### src/rtl/mem_pkg.sv
`default_nettype none
// ============================================================================
// Module      : mem_pkg
// Description : Shared types and constants for the LSQ-side data cache.
// Revision    : 1.0 - initial release
// ============================================================================
package mem_pkg;
    localparam int LINES       = 16;
    localparam int MEM_LATENCY = 10;
    localparam int INDEX_W     = 4;
    localparam int TAG_W       = 5;

    localparam logic SIZE_HALF = 1'b0;
    localparam logic SIZE_BYTE = 1'b1;

    typedef enum logic [1:0] {
        ST_IDLE   = 2'd0,
        ST_LOOKUP = 2'd1,
        ST_WAIT   = 2'd2,
        ST_RESP   = 2'd3
    } state_e;
endpackage
`default_nettype wire

### src/rtl/dcache_array.sv
`default_nettype none
// ============================================================================
// Module      : dcache_array
// Description : Direct-mapped valid/tag/data storage, one halfword per line.
// Revision    : 1.0 - initial release
// ============================================================================
module dcache_array
    import mem_pkg::*;
#(
    parameter int LINES = 16
) (
    input  logic               clk,
    input  logic               clear,
    input  logic [INDEX_W-1:0] rd_index,
    output logic               rd_valid,
    output logic [TAG_W-1:0]   rd_tag,
    output logic [15:0]        rd_data,
    input  logic               wr_en,
    input  logic               wr_fill,
    input  logic [INDEX_W-1:0] wr_index,
    input  logic [TAG_W-1:0]   wr_tag,
    input  logic [1:0]         wr_be,
    input  logic [15:0]        wr_data
);
    logic [LINES-1:0] valid_q;
    logic [TAG_W-1:0] tag_q  [LINES];
    logic [15:0]      data_q [LINES];

    always_ff @(posedge clk) begin
        if (clear) begin
            valid_q <= '0;
        end else if (wr_en && wr_fill) begin
            valid_q[wr_index] <= 1'b1;
        end
    end

    // Tag/data need no reset: a cleared valid bit hides stale contents.
    always_ff @(posedge clk) begin
        if (wr_en) begin
            if (wr_fill)  tag_q[wr_index]        <= wr_tag;
            if (wr_be[1]) data_q[wr_index][15:8] <= wr_data[15:8];
            if (wr_be[0]) data_q[wr_index][7:0]  <= wr_data[7:0];
        end
    end

    assign rd_valid = valid_q[rd_index];
    assign rd_tag   = tag_q[rd_index];
    assign rd_data  = data_q[rd_index];
endmodule
`default_nettype wire

### src/rtl/mem_hierarchy.sv
`default_nettype none
// ============================================================================
// Module      : mem_hierarchy
// Description : Blocking write-through data cache between the LSQ and memory.
// Revision    : 1.0 - initial release
// ============================================================================
module mem_hierarchy
    import mem_pkg::*;
#(
    parameter int LINES       = 16,
    parameter int MEM_LATENCY = 10
) (
    input  logic        clk,
    input  logic        rst,
    input  logic        req_valid,
    output logic        req_ready,
    input  logic        req_is_store,
    input  logic        req_size,
    input  logic [31:0] req_addr,
    input  logic [31:0] req_wdata,
    input  logic [5:0]  req_tag,
    input  logic        flush,
    output logic        resp_valid,
    output logic [5:0]  resp_tag,
    output logic [31:0] resp_data,
    output logic [31:0] dm_address,
    output logic [31:0] dm_dataSw,
    output logic        dm_memRead,
    output logic        dm_memWrite,
    output logic        dm_storeSize,
    output logic        dm_cacheMiss,
    output logic        dm_fromLSQ,
    input  logic [31:0] dm_lwData
);
    localparam int CNT_W = $clog2(MEM_LATENCY + 1);

    state_e             state_q, state_d;
    logic [31:0]        addr_q, addr_d;
    logic [31:0]        wdata_q, wdata_d;
    logic               store_q, store_d;
    logic               size_q, size_d;
    logic [5:0]         rtag_q, rtag_d;
    logic [CNT_W-1:0]   cnt_q, cnt_d;
    logic [15:0]        cap_q, cap_d;
    logic               killed_q, killed_d;

    logic               rd_valid;
    logic [TAG_W-1:0]   rd_tag;
    logic [15:0]        rd_data;
    logic               wr_en, wr_fill;
    logic [1:0]         wr_be;
    logic [15:0]        wr_data;
    logic               line_match, load_hit;
    logic               unused_dm_hi;

    assign unused_dm_hi = ^dm_lwData[31:16];
    assign dm_fromLSQ   = 1'b0;

    // Odd addresses share the index of their even partner, so one lookup serves both.
    assign line_match = rd_valid && (rd_tag == addr_q[9:5]);
    assign load_hit   = !store_q && !addr_q[0] && line_match;

    dcache_array #(.LINES(LINES)) u_array (
        .clk      (clk),
        .clear    (rst),
        .rd_index (addr_q[4:1]),
        .rd_valid (rd_valid),
        .rd_tag   (rd_tag),
        .rd_data  (rd_data),
        .wr_en    (wr_en),
        .wr_fill  (wr_fill),
        .wr_index (addr_q[4:1]),
        .wr_tag   (addr_q[9:5]),
        .wr_be    (wr_be),
        .wr_data  (wr_data)
    );

    always_comb begin
        state_d      = state_q;
        addr_d       = addr_q;
        wdata_d      = wdata_q;
        store_d      = store_q;
        size_d       = size_q;
        rtag_d       = rtag_q;
        cnt_d        = cnt_q;
        cap_d        = cap_q;
        killed_d     = killed_q;
        req_ready    = 1'b0;
        resp_valid   = 1'b0;
        resp_tag     = '0;
        resp_data    = '0;
        dm_address   = '0;
        dm_dataSw    = '0;
        dm_memRead   = 1'b0;
        dm_memWrite  = 1'b0;
        dm_storeSize = 1'b0;
        dm_cacheMiss = 1'b0;
        wr_en        = 1'b0;
        wr_fill      = 1'b0;
        wr_be        = 2'b00;
        wr_data      = '0;

        unique case (state_q)
            ST_IDLE: begin
                req_ready = 1'b1;
                if (req_valid && !flush) begin
                    addr_d   = req_addr;
                    wdata_d  = req_wdata;
                    store_d  = req_is_store;
                    size_d   = req_size;
                    rtag_d   = req_tag;
                    killed_d = 1'b0;
                    state_d  = ST_LOOKUP;
                end
            end
            ST_LOOKUP: begin
                if (flush) begin
                    state_d = ST_IDLE;
                end else if (store_q) begin
                    dm_address   = addr_q;
                    dm_dataSw    = wdata_q;
                    dm_memWrite  = 1'b1;
                    dm_storeSize = size_q;
                    dm_cacheMiss = 1'b1;
                    resp_valid   = 1'b1;
                    resp_tag     = rtag_q;
                    // Odd-address halfwords straddle two lines and are left to memory only.
                    wr_en = line_match && !(size_q == SIZE_HALF && addr_q[0]);
                    if (size_q == SIZE_HALF) begin
                        wr_be   = 2'b11;
                        wr_data = wdata_q[15:0];
                    end else if (!addr_q[0]) begin
                        wr_be   = 2'b10;
                        wr_data = {wdata_q[7:0], 8'h00};
                    end else begin
                        wr_be   = 2'b01;
                        wr_data = {8'h00, wdata_q[7:0]};
                    end
                    state_d = ST_IDLE;
                end else if (load_hit) begin
                    resp_valid = 1'b1;
                    resp_tag   = rtag_q;
                    resp_data  = {16'h0000, rd_data};
                    state_d    = ST_IDLE;
                end else begin
                    dm_address   = addr_q;
                    dm_memRead   = 1'b1;
                    dm_cacheMiss = 1'b1;
                    cnt_d        = CNT_W'(1);
                    state_d      = ST_WAIT;
                end
            end
            ST_WAIT: begin
                if (flush) killed_d = 1'b1;
                if (cnt_q == CNT_W'(MEM_LATENCY)) begin
                    cap_d   = dm_lwData[15:0];
                    cnt_d   = '0;
                    wr_en   = !addr_q[0];
                    wr_fill = 1'b1;
                    wr_be   = 2'b11;
                    wr_data = dm_lwData[15:0];
                    state_d = (killed_q || flush) ? ST_IDLE : ST_RESP;
                end else begin
                    cnt_d = cnt_q + CNT_W'(1);
                end
            end
            ST_RESP: begin
                resp_valid = 1'b1;
                resp_tag   = rtag_q;
                resp_data  = {16'h0000, cap_q};
                state_d    = ST_IDLE;
            end
            default: state_d = ST_IDLE;
        endcase
    end

    always_ff @(posedge clk) begin
        if (rst) begin
            state_q  <= ST_IDLE;
            addr_q   <= '0;
            wdata_q  <= '0;
            store_q  <= 1'b0;
            size_q   <= 1'b0;
            rtag_q   <= '0;
            cnt_q    <= '0;
            cap_q    <= '0;
            killed_q <= 1'b0;
        end else begin
            state_q  <= state_d;
            addr_q   <= addr_d;
            wdata_q  <= wdata_d;
            store_q  <= store_d;
            size_q   <= size_d;
            rtag_q   <= rtag_d;
            cnt_q    <= cnt_d;
            cap_q    <= cap_d;
            killed_q <= killed_d;
        end
    end
endmodule
`default_nettype wire
### config.mk
export PLATFORM = ihp-sg13g2
export DESIGN_NAME = mem_hierarchy
export DESIGN_NICKNAME = d
export VERILOG_FILES = /design/src/rtl/mem_pkg.sv /design/src/rtl/dcache_array.sv /design/src/rtl/mem_hierarchy.sv
export SDC_FILE = /design/constraint.sdc
export NUM_CORES = 1
export LEC_CHECK = 0
export ABC_AREA = 0
export BUFFER_PORTS_ARGS = -buffer_cell sg13g2_buf_4
export CORE_MARGIN = 24
export CORE_UTILIZATION = 25
export CTS_CLUSTER_DIAMETER = 50
export DETAILED_ROUTE_END_ITERATION = 8
export GPL_TIMING_DRIVEN = 1
export RECOVER_POWER = 25
export SYNTH_ARGS = -nofsm -noshare
export SYNTH_HDL_FRONTEND = slang
export SYNTH_HIERARCHICAL = 1
export SYNTH_SLANG_ARGS = --single-unit
### constraint.sdc
create_clock -name clk -period 3.6 [get_ports clk]
set_input_delay 0.36 -clock clk [delete_from_list [all_inputs] [get_ports clk]]
set_output_delay 0.36 -clock clk [all_outputs]
set_load 0.05 [all_outputs]
==> results of run 1 <==
==> cell usage in the layout, fill, tap and decap left out, types with 5 or more instances in the layout <==
cell,count
dfrbpq_1,447
tiehi,447
mux2_1,331
nand2_1,266
buf_1,220
buf_4,161
a21oi_1,109
mux4_1,88
buf_16,81
nor2_1,52
inv_1,50
a22oi_1,46
and2_1,36
nand3_1,33
o21ai_1,30
nor3_1,18
tielo,17
nand4_1,14
nand2b_1,11
nor3_2,10
buf_2,9
nor2b_1,8
nor2_2,7
mux2_2,5
==> cell type report <==
class	count	area (um2)	area share (%)
Timing Repair Buffer	390	4015	8.261
Tie cell	464	3368	6.929
Inverter	47	255.8	0.5264
Multi-Input combinational cell	1095	15290	31.46
Clock buffer	83	3721	7.657
Clock inverter	8	56.25	0.1157
Sequential cell	447	21900	45.06
==> registers in the layout, summed over array words and instances, names as in the netlist, 2 cells and up <==
register / flops
u_array/data_q: 256
u_array/tag_q: 80
addr_q: 32
wdata_q: 32
cap_q: 16
u_array/valid_q: 16
rtag_q: 6
cnt_q: 4
state_q: 2
==> metal layers <==
layer,global-route usage (%),part of all wire (%),wire length [um]
Metal2,12.09,53,41510
Metal3,8.488,46,35730
Metal4,0,0.94,730
Metal5,0,0.0013,1
==> synthesized netlist by cell type, drive strengths merged <==
library cell  instances  area share, %
a21oi               109            2.5
or3                   1          0.032
nand2               270            5.0
mux2                336             15
nor2                 59            1.1
nand4                14           0.39
and3                  1          0.032
or2                   1          0.028
dfrbpq              447             56
a221oi                4           0.15
xnor2                 3           0.11
nor3                 28           0.83
inv                  47           0.68
a22oi                46            1.3
nand3                33           0.76
and2                 36           0.83
xor2                  2          0.074
tielo                 1          0.018
a21o                  2          0.064
tiehi                 2          0.037
nand3b                3          0.097
mux4                 88            8.5
nand2b               11           0.27
buf                 194            5.0
and4                  2          0.074
nor4                  5           0.17
o21ai                30           0.69
nor2b                11           0.28
==> repair_timing <==
action	in CTS	in global routing
gates resized for setup	1	2
pin swaps	0	1
endpoints found under the setup margin	1	11
gates cloned	0	0
setup buffers	0	3
endpoints found under the hold margin	0	0
==> final timing paths <==
check,start,end,depth (start not counted)
worst min register to register,u_array/valid_q[12]$_SDFFE_PP0P_,u_array/valid_q[12]$_SDFFE_PP0P_,2
worst min-delay path,rst,addr_q[0]$_SDFFE_PP0P_,2
worst max-delay path,addr_q[3]$_SDFFE_PP0P_,resp_data[12],11
worst max register to register,addr_q[1]$_SDFFE_PP0P_,u_array/data_q[11][9]$_DFFE_PP_,15
==> per-stage QoR <==
step,area (um2),utilization (%)
final,48600,31.14
after global routing,48600,31.14
after CTS,48760,31.25
after detailed placement,44980,28.82
after global placement,44980,28.82
after floorplan,42790,-
==> power by group through the flow <==
| stage | clock network [mW] | logic [mW] | registers [mW] |
|---|---|---|---|
| global route | 5.14 | 0.446 | 6.80 |
| global placement | 0 | 0.401 | 6.86 |
| detailed placement | 0 | 0.403 | 6.86 |
| floorplan | 0 | 0.304 | 6.85 |
| CTS | 4.95 | 0.404 | 6.80 |
| finish | 4.91 | 0.409 | 6.80 |
==> cells by family (layout without fill, tap and decap cells) <==
logic type	Yosys count	count (layout)	synth area share (%)
compound gates	191	191	4.674
xor+xnor	5	5	0.1840
simple gates	475	475	9.940
buf+inv	241	528	5.653
other cells	3	464	0.05520
mux	424	424	23.98
flops	447	447	55.52
==> impl_metrics.yaml, run 1 <==
detailed_routing:
  drt-initial-drc-count: 593
  vias: 14260
  firstDrtPassIters: 4
  routed_wirelength_mm: 77.97
  drc: 0
  avgViaCountPerCell: 5.626
  wl_per_cell_um: 30.77
  drtAntennaViolNets: 0
clocking:
  ctsHoldBuffers: 0
  htreeDepth: 4
  cts.path.max_buffers: 3
  numClockSinks: 447
  numCtsBuffers: 76
  root_buffer: "buf_16"
  path_clk_slew_ps: 20
  clock_latency_ps: 320
  cts_tree: "built"
setup_path:
  reg2reg_slack_ps: 440
  path_delay_family: "buffers and inverters"
  critPathMaxFanout: 8
  path_buf_inv: 7
  cp-end-kind: "primary output"
  cp.required_ps: 3240
  path_common_cell: "buf_1"
  path_cells: "buf_2, buf_1, buf_1, buf_1, buf_2, mux4_1, a22oi_1, nand2_1, inv_1, o21ai_1, buf_4"
  cpPeakStageDelay_ps: 380
  arrival_ps: 2980
  critPathLaunchType: "flip-flop"
  crit_type: "reg -> out"
  cp_slowest_cell: "buf_1"
power_and_ir_drop:
  netSwitchingFraction_pct: 15.11
  p_seq_share_pct: 56.1
  ir_worst_vdd_mv: 20.04
  p_int_mw: 10.28
  p_total_mw: 12.12
  power_frac_clock_pct: 40.5
  p_leak_nw: 7009
  p_per_area_nw_per_um2: 249.4
  net-switching-power_mw: 1.831
  comb_power_share_pct: 3.4
hold_path:
  hold_class: "in -> reg"
sta:
  fmax_mhz: 299.5
  final-hold-violation-count: 0
  setup-tns-final_ps: 0
  period_share_pct: 92.74
  finalCriticalPeriod_ps: 3339
  drv_fanout: 1
  tightest_slew_ps: 489.6
  slew_headroom_pct: 80.47
  hold_ws_ps: 202.9
  grt_setup_unrepaired: "false"
  setup_viol: 0
  final.setup_skew_ps: 13.89
  drv_slew: 0
  fin_ws_ps: 261.4
status:
  status: "finished, violations left"
  violations: "max-fanout violations"
global_route:
  grt_max_degree: 17
  grt_antenna_before_repair: 0
  first_global_vias: 15670
  groute.usage.overall_pct: 5.064
  overflow: 0
  grt_pass1_wl_mm: 116.3
logic_synthesis:
  synth-seq-cells: 447
  ys_seq_area_share_pct: 55.52
  synth_area_um2: 39450
  synth_cells: 1786
  avgSynthCellArea_um2: 22.09
  ys_types: 40
  yosysWarnings: 4
cells_and_area:
  fin_nets: 2629
  drive_gt1_share_pct: 11.40
  instances_no_fill: 2534
  area_delta_synth_final_pct: 23.21
  antennaDiodeCount: 0
  fillers: 9966
placement:
  dp_hpwl_mm: 60.78
  numPortBuffers: 183
  dp.cells: 2440
  place_congestion: 0.5630
  place_ws_ps: 289.2
die:
  die_w_um: 445.2
  top_level_ports: 217
  num_rows: 104
  die_area_um2: 198200
  n_tap_cell: 0
  coreArea_um2: 156100
  start_util_pct: 25.28
  fp.dieH_um: 445.2
flow_run:
  cap_violations: 0
No activity file was read; power rests on OpenSTA's default activity.
==> run 2: changes to the inputs <==
--- a/config.mk
+++ b/config.mk
@@ -9,6 +9,7 @@
 export BUFFER_PORTS_ARGS = -buffer_cell sg13g2_buf_4
 export CORE_MARGIN = 24
 export CORE_UTILIZATION = 25
+export CTS_BUF_LIST = sg13g2_buf_16
 export CTS_CLUSTER_DIAMETER = 50
 export DETAILED_ROUTE_END_ITERATION = 8
 export GPL_TIMING_DRIVEN = 1
==> constraint.sdc (replaced) <==
create_clock -name clk -period 4.16 [get_ports clk]
set_input_delay 0.416 -clock clk [delete_from_list [all_inputs] [get_ports clk]]
set_output_delay 0.416 -clock clk [all_outputs]
set_load 0.05 [all_outputs]
==> impl_metrics.yaml, run 2 (synthesized netlist as in run 1, its figures left out) <==
status:
  status: "finished, violations left"
  violations: "max-fanout violations"
cells_and_area:
  top_register: "u_array/data_q"
  reg_top3: "u_array/data_q x256, u_array/tag_q x80"
  area_delta_synth_final_pct: 22.75
  antennaDiodeCount: 0
  drive_gt1_share_pct: 11.04
  fillers: 9986
  fin_nets: 2613
  layout_common_cells: "dfrbpq_1, tiehi, mux2_1"
  largest_reg_flops: 256
global_route:
  overflow: 0
  groute.usage.overall_pct: 5.018
  first_global_vias: 15580
  grt_max_degree: 17
  grt_antenna_before_repair: 0
  grt_pass1_wl_mm: 116.0
clocking:
  numCtsBuffers: 76
  cts.path.max_buffers: 3
  clock_latency_ps: 330
  cts_tree: "built"
  path_clk_slew_ps: 20
  post_cts_resized: 0
  numClockSinks: 447
  cts_setup_buffers: 0
  ctsHoldBuffers: 0
  htreeDepth: 4
  root_buffer: "buf_16"
sta:
  hold_ws_ps: 267.2
  finalCriticalPeriod_ps: 3627
  final.setup_skew_ps: 23.01
  grt_setup_unrepaired: "false"
  setup-tns-final_ps: 0
  slew_headroom_pct: 72.84
  drv_fanout: 1
  period_share_pct: 87.20
  final-hold-violation-count: 0
  fmax_mhz: 275.7
  drv_slew: 0
  setup_viol: 0
  tightest_slew_ps: 681.0
hold_path:
  whs_path_depth: 3
  hold_class: "in -> reg"
  hp-start: "req_wdata[10]"
  whs_endpoint: "wdata_q[10]$_SDFFE_PP0P_"
detailed_routing:
  vias: 14280
  avgViaCountPerCell: 5.671
  firstDrtPassIters: 5
  drt-initial-drc-count: 605
  routed_wirelength_mm: 77.14
  drc: 0
  wl_per_cell_um: 30.64
  drtAntennaViolNets: 0
setup_path:
  cp.required_ps: 3740
  rr_startpoint: "addr_q[3]$_SDFFE_PP0P_"
  cp-end-kind: "primary output"
  critPathMaxFanout: 8
  critPathLaunchType: "flip-flop"
  crit_type: "reg -> out"
  timing.rr.end: "u_array/data_q[14][14]$_DFFE_PP_"
  reg2reg_slack_ps: 630
  arrival_ps: 3210
  crit_start: "addr_q[3]$_SDFFE_PP0P_"
  rr_worst_depth: 12
flow_run:
  cap_violations: 0
die:
  n_tap_cell: 0
  num_rows: 104
  start_util_pct: 25.28
  fp.dieH_um: 445.2
  coreArea_um2: 156100
  top_level_ports: 217
  die_area_um2: 198200
  die_w_um: 445.2
placement:
  place_congestion: 0.5625
  dp_hpwl_mm: 60.80
  numPortBuffers: 183
power_and_ir_drop:
  ir_worst_vdd_mv: 3.497
  p_leak_nw: 7006
  p_per_area_nw_per_um2: 215.8
## run 2: routing by layer
layer   vias up  wire length (um)  track usage (%)
Metal1     7665                 -                -
Metal2     6455             40640            11.90
Metal3      157             35200            8.451
Metal4        2              1290          0.03584
Metal5        -                 9                0
## run 2: power breakdown
part,switching [mW],internal (mW),total (mW)
sequential,0.0191,5.87,5.89
combinational,0.194,0.160,0.354
clock,1.36,2.84,4.21
## run 2: worst max path at each step
stage | endpoint | depth (start not counted) | slack (ps)
floorplan | u_array/tag_q[3][0]$_DFFE_PP_ | 17 | 1680
global placement | u_array/data_q[14][11]$_DFFE_PP_ | 12 | 650
detailed placement | u_array/data_q[14][9]$_DFFE_PP_ | 12 | 610
CTS | resp_data[12] | 11 | 430
global route | resp_data[12] | 11 | 250
finish | resp_data[12] | 11 | 530
## run 2: cell type report
type                       count  area, um2  area share [%]
timing repair buffer         374       3857           7.966
tie                          464       3368           6.954
clock inverter                10      76.20          0.1574
inverter                      47      261.3          0.5396
sequential                   447      21900           45.22
multi-input combinational   1095      15290           31.57
clock buffer                  81       3674           7.588
## run 2: stage by stage
step	total power, mW	cell area (um2)	setup slack (ps)	utilization (%)	std cells
5_1_grt	10.67	48420	247.1	31.03	2518
6_report	10.45	48420	532.7	31.03	2518
4_1_cts	10.47	48630	433.4	31.16	2518
3_5_place_dp	6.281	44880	607.0	28.76	2427
2_1_floorplan	6.187	42790	1678	-	2247
3_3_place_gp	6.278	44880	649.1	28.76	2427
## run 2: worst max-delay path, stage by stage, from the launching register on
cell and delay, ps:
dfrbpq_1 260, buf_1 340, buf_1 260, buf_1 250
buf_1 390, buf_1 440, mux4_1 270, a22oi_1 140
nand2_1 70, inv_1 50, o21ai_1 190, buf_4 220
==> run 3: changes to the inputs <==
--- a/config.mk
+++ b/config.mk
@@ -7,7 +7,7 @@
 export LEC_CHECK = 0
 export ABC_AREA = 0
 export BUFFER_PORTS_ARGS = -buffer_cell sg13g2_buf_4
-export CORE_MARGIN = 24
+export CORE_MARGIN = 20
 export CORE_UTILIZATION = 25
 export CTS_BUF_LIST = sg13g2_buf_16
 export CTS_CLUSTER_DIAMETER = 50
==> constraint.sdc (replaced) <==
create_clock -name clk -period 4 [get_ports clk]
set_input_delay 0.4 -clock clk [delete_from_list [all_inputs] [get_ports clk]]
set_output_delay 0.4 -clock clk [all_outputs]
set_load 0.05 [all_outputs]
==> impl_metrics.yaml, run 3 (synthesized netlist as in run 1, its figures left out) <==
setup_path:
  path_delay_family: "buffers and inverters"
  arrival_ps: 3180
  crit_type: "reg -> out"
  critPathLaunchType: "flip-flop"
  cpPeakStageDelay_ps: 410
  path_buf_inv: 8
  cp-end-kind: "primary output"
  path_cells: "buf_2, buf_2, buf_2, buf_1, buf_1, buf_1, mux4_1, a22oi_1, nand2_1, inv_1, o21ai_1, buf_4"
  cp_slowest_cell: "buf_1"
  critPathMaxFanout: 8
  cp.required_ps: 3600
sta:
  setup-tns-final_ps: 0
  tightest_slew_ps: 633.2
  fmax_mhz: 279.2
  period_share_pct: 89.56
  setup_viol: 0
  drv_slew: 0
  slew_headroom_pct: 74.75
  finalCriticalPeriod_ps: 3582
  fin_ws_ps: 417.7
  hold_ws_ps: 239.1
  final.setup_skew_ps: 22.33
  grt_setup_unrepaired: "false"
  final-hold-violation-count: 0
  drv_fanout: 1
detailed_routing:
  dr_wl_metal4_mm: 1.013
  metal2_length_mm: 42.91
  drtAntennaViolNets: 0
  wl_metal3_mm: 34.25
  drt-initial-drc-count: 584
  vias: 14340
  routed_wirelength_mm: 78.19
  firstDrtPassIters: 5
  wl_per_cell_um: 30.54
  avgViaCountPerCell: 5.601
  drc: 0
power_and_ir_drop:
  p_per_area_nw_per_um2: 238.8
  ir_worst_vdd_mv: 5.845
  p_leak_nw: 6981
flow_run:
  cap_violations: 0
cells_and_area:
  largest_reg_flops: 256
  drive_gt1_share_pct: 11.68
  post-route-cell-area_um2: 49460
  final_core_util_pct: 31.70
  layout_common_cells: "dfrbpq_1, tiehi, mux2_1"
  fin_nets: 2627
  reg_top3: "u_array/data_q x256, u_array/tag_q x80"
  area_delta_synth_final_pct: 25.39
  top_register: "u_array/data_q"
  antennaDiodeCount: 0
global_route:
  groute.usage.overall_pct: 5.283
  first_global_vias: 15560
  overflow: 0
  grt_antenna_before_repair: 0
  grt_pass1_wl_mm: 117.1
  grt_max_degree: 17
placement:
  place_congestion: 0.5611
  dp_hpwl_mm: 60.42
  numPortBuffers: 183
  place_ws_ps: 525.0
  dpl_cell_area_um2: 44940
clocking:
  numCtsBuffers: 82
  ctsHoldBuffers: 0
  post_cts_resized: 0
  numClockSinks: 447
  cts_setup_buffers: 0
  path_clk_slew_ps: 20
  root_buffer: "buf_16"
  cts.path.max_buffers: 3
  htreeDepth: 4
  clock_latency_ps: 330
  cts_tree: "built"
die:
  top_level_ports: 217
  fp.dieH_um: 437.2
  start_util_pct: 25.28
  die_w_um: 437.2
  n_tap_cell: 0
  num_rows: 104
  die_area_um2: 191200
  coreArea_um2: 156100
hold_path:
  hold_class: "in -> reg"
status:
  status: "finished, violations left"
  violations: "max-fanout violations"
[run 3: cell types whose count changed in the layout (fill, tap and decap cells not counted)]
cell | before | now
inv_1 | 50 | 56
buf_1 | 215 | 230
inv_2 | 3 | 8
buf_4 | 157 | 148
buf_2 | 2 | 4
buf_16 | 81 | 102
inv_4 | 4 | 6
[run 3: stage by stage]
| step | cells | power, mW |
|---|---|---|
| 6_report | 2560 | 11.81 |
| 5_1_grt | 2560 | 12.06 |
| 4_1_cts | 2560 | 11.85 |
| 3_5_place_dp | 2435 | 6.535 |
| 3_3_place_gp | 2435 | 6.532 |
| 2_1_floorplan | 2247 | 6.434 |
[run 3: path summary, 6_finish.rpt]
| path | startpoint | to | slack [ps] | depth (start not counted) |
|---|---|---|---|---|
| setup / recovery | addr_q[3]$_SDFFE_PP0P_ | resp_data[8] | 420 | 12 |
| hold / removal | rst | rtag_q[1]$_SDFFE_PP0P_ | 240 | 2 |
| setup reg to reg | addr_q[3]$_SDFFE_PP0P_ | u_array/data_q[14][9]$_DFFE_PP_ | 530 | 12 |
| hold reg to reg | u_array/valid_q[14]$_SDFFE_PP0P_ | u_array/valid_q[14]$_SDFFE_PP0P_ | 280 | 2 |
[run 3: power breakdown]
part           total [mW]  internal, mW  switching (mW)
sequential           6.12          6.10          0.0213
combinational       0.368         0.166           0.202
clock                5.32          3.72            1.59
[run 3: metal layers]
metal	GRT usage, %	share of wire, %
Metal5	0	0.023
Metal3	8.427	44
Metal2	13.13	55
Metal4	0.01531	1.3
[run 3: cell type report]
cell class / count / area [um2]
clock buffers: 102 / 4627
clock inverters: 23 / 166.9
fillers: 9901 / 106600
inverters: 47 / 261.3
multi-input cells: 1095 / 15290
flip-flops and latches: 447 / 21900
tie cells: 464 / 3368
repair buffers: 382 / 3854
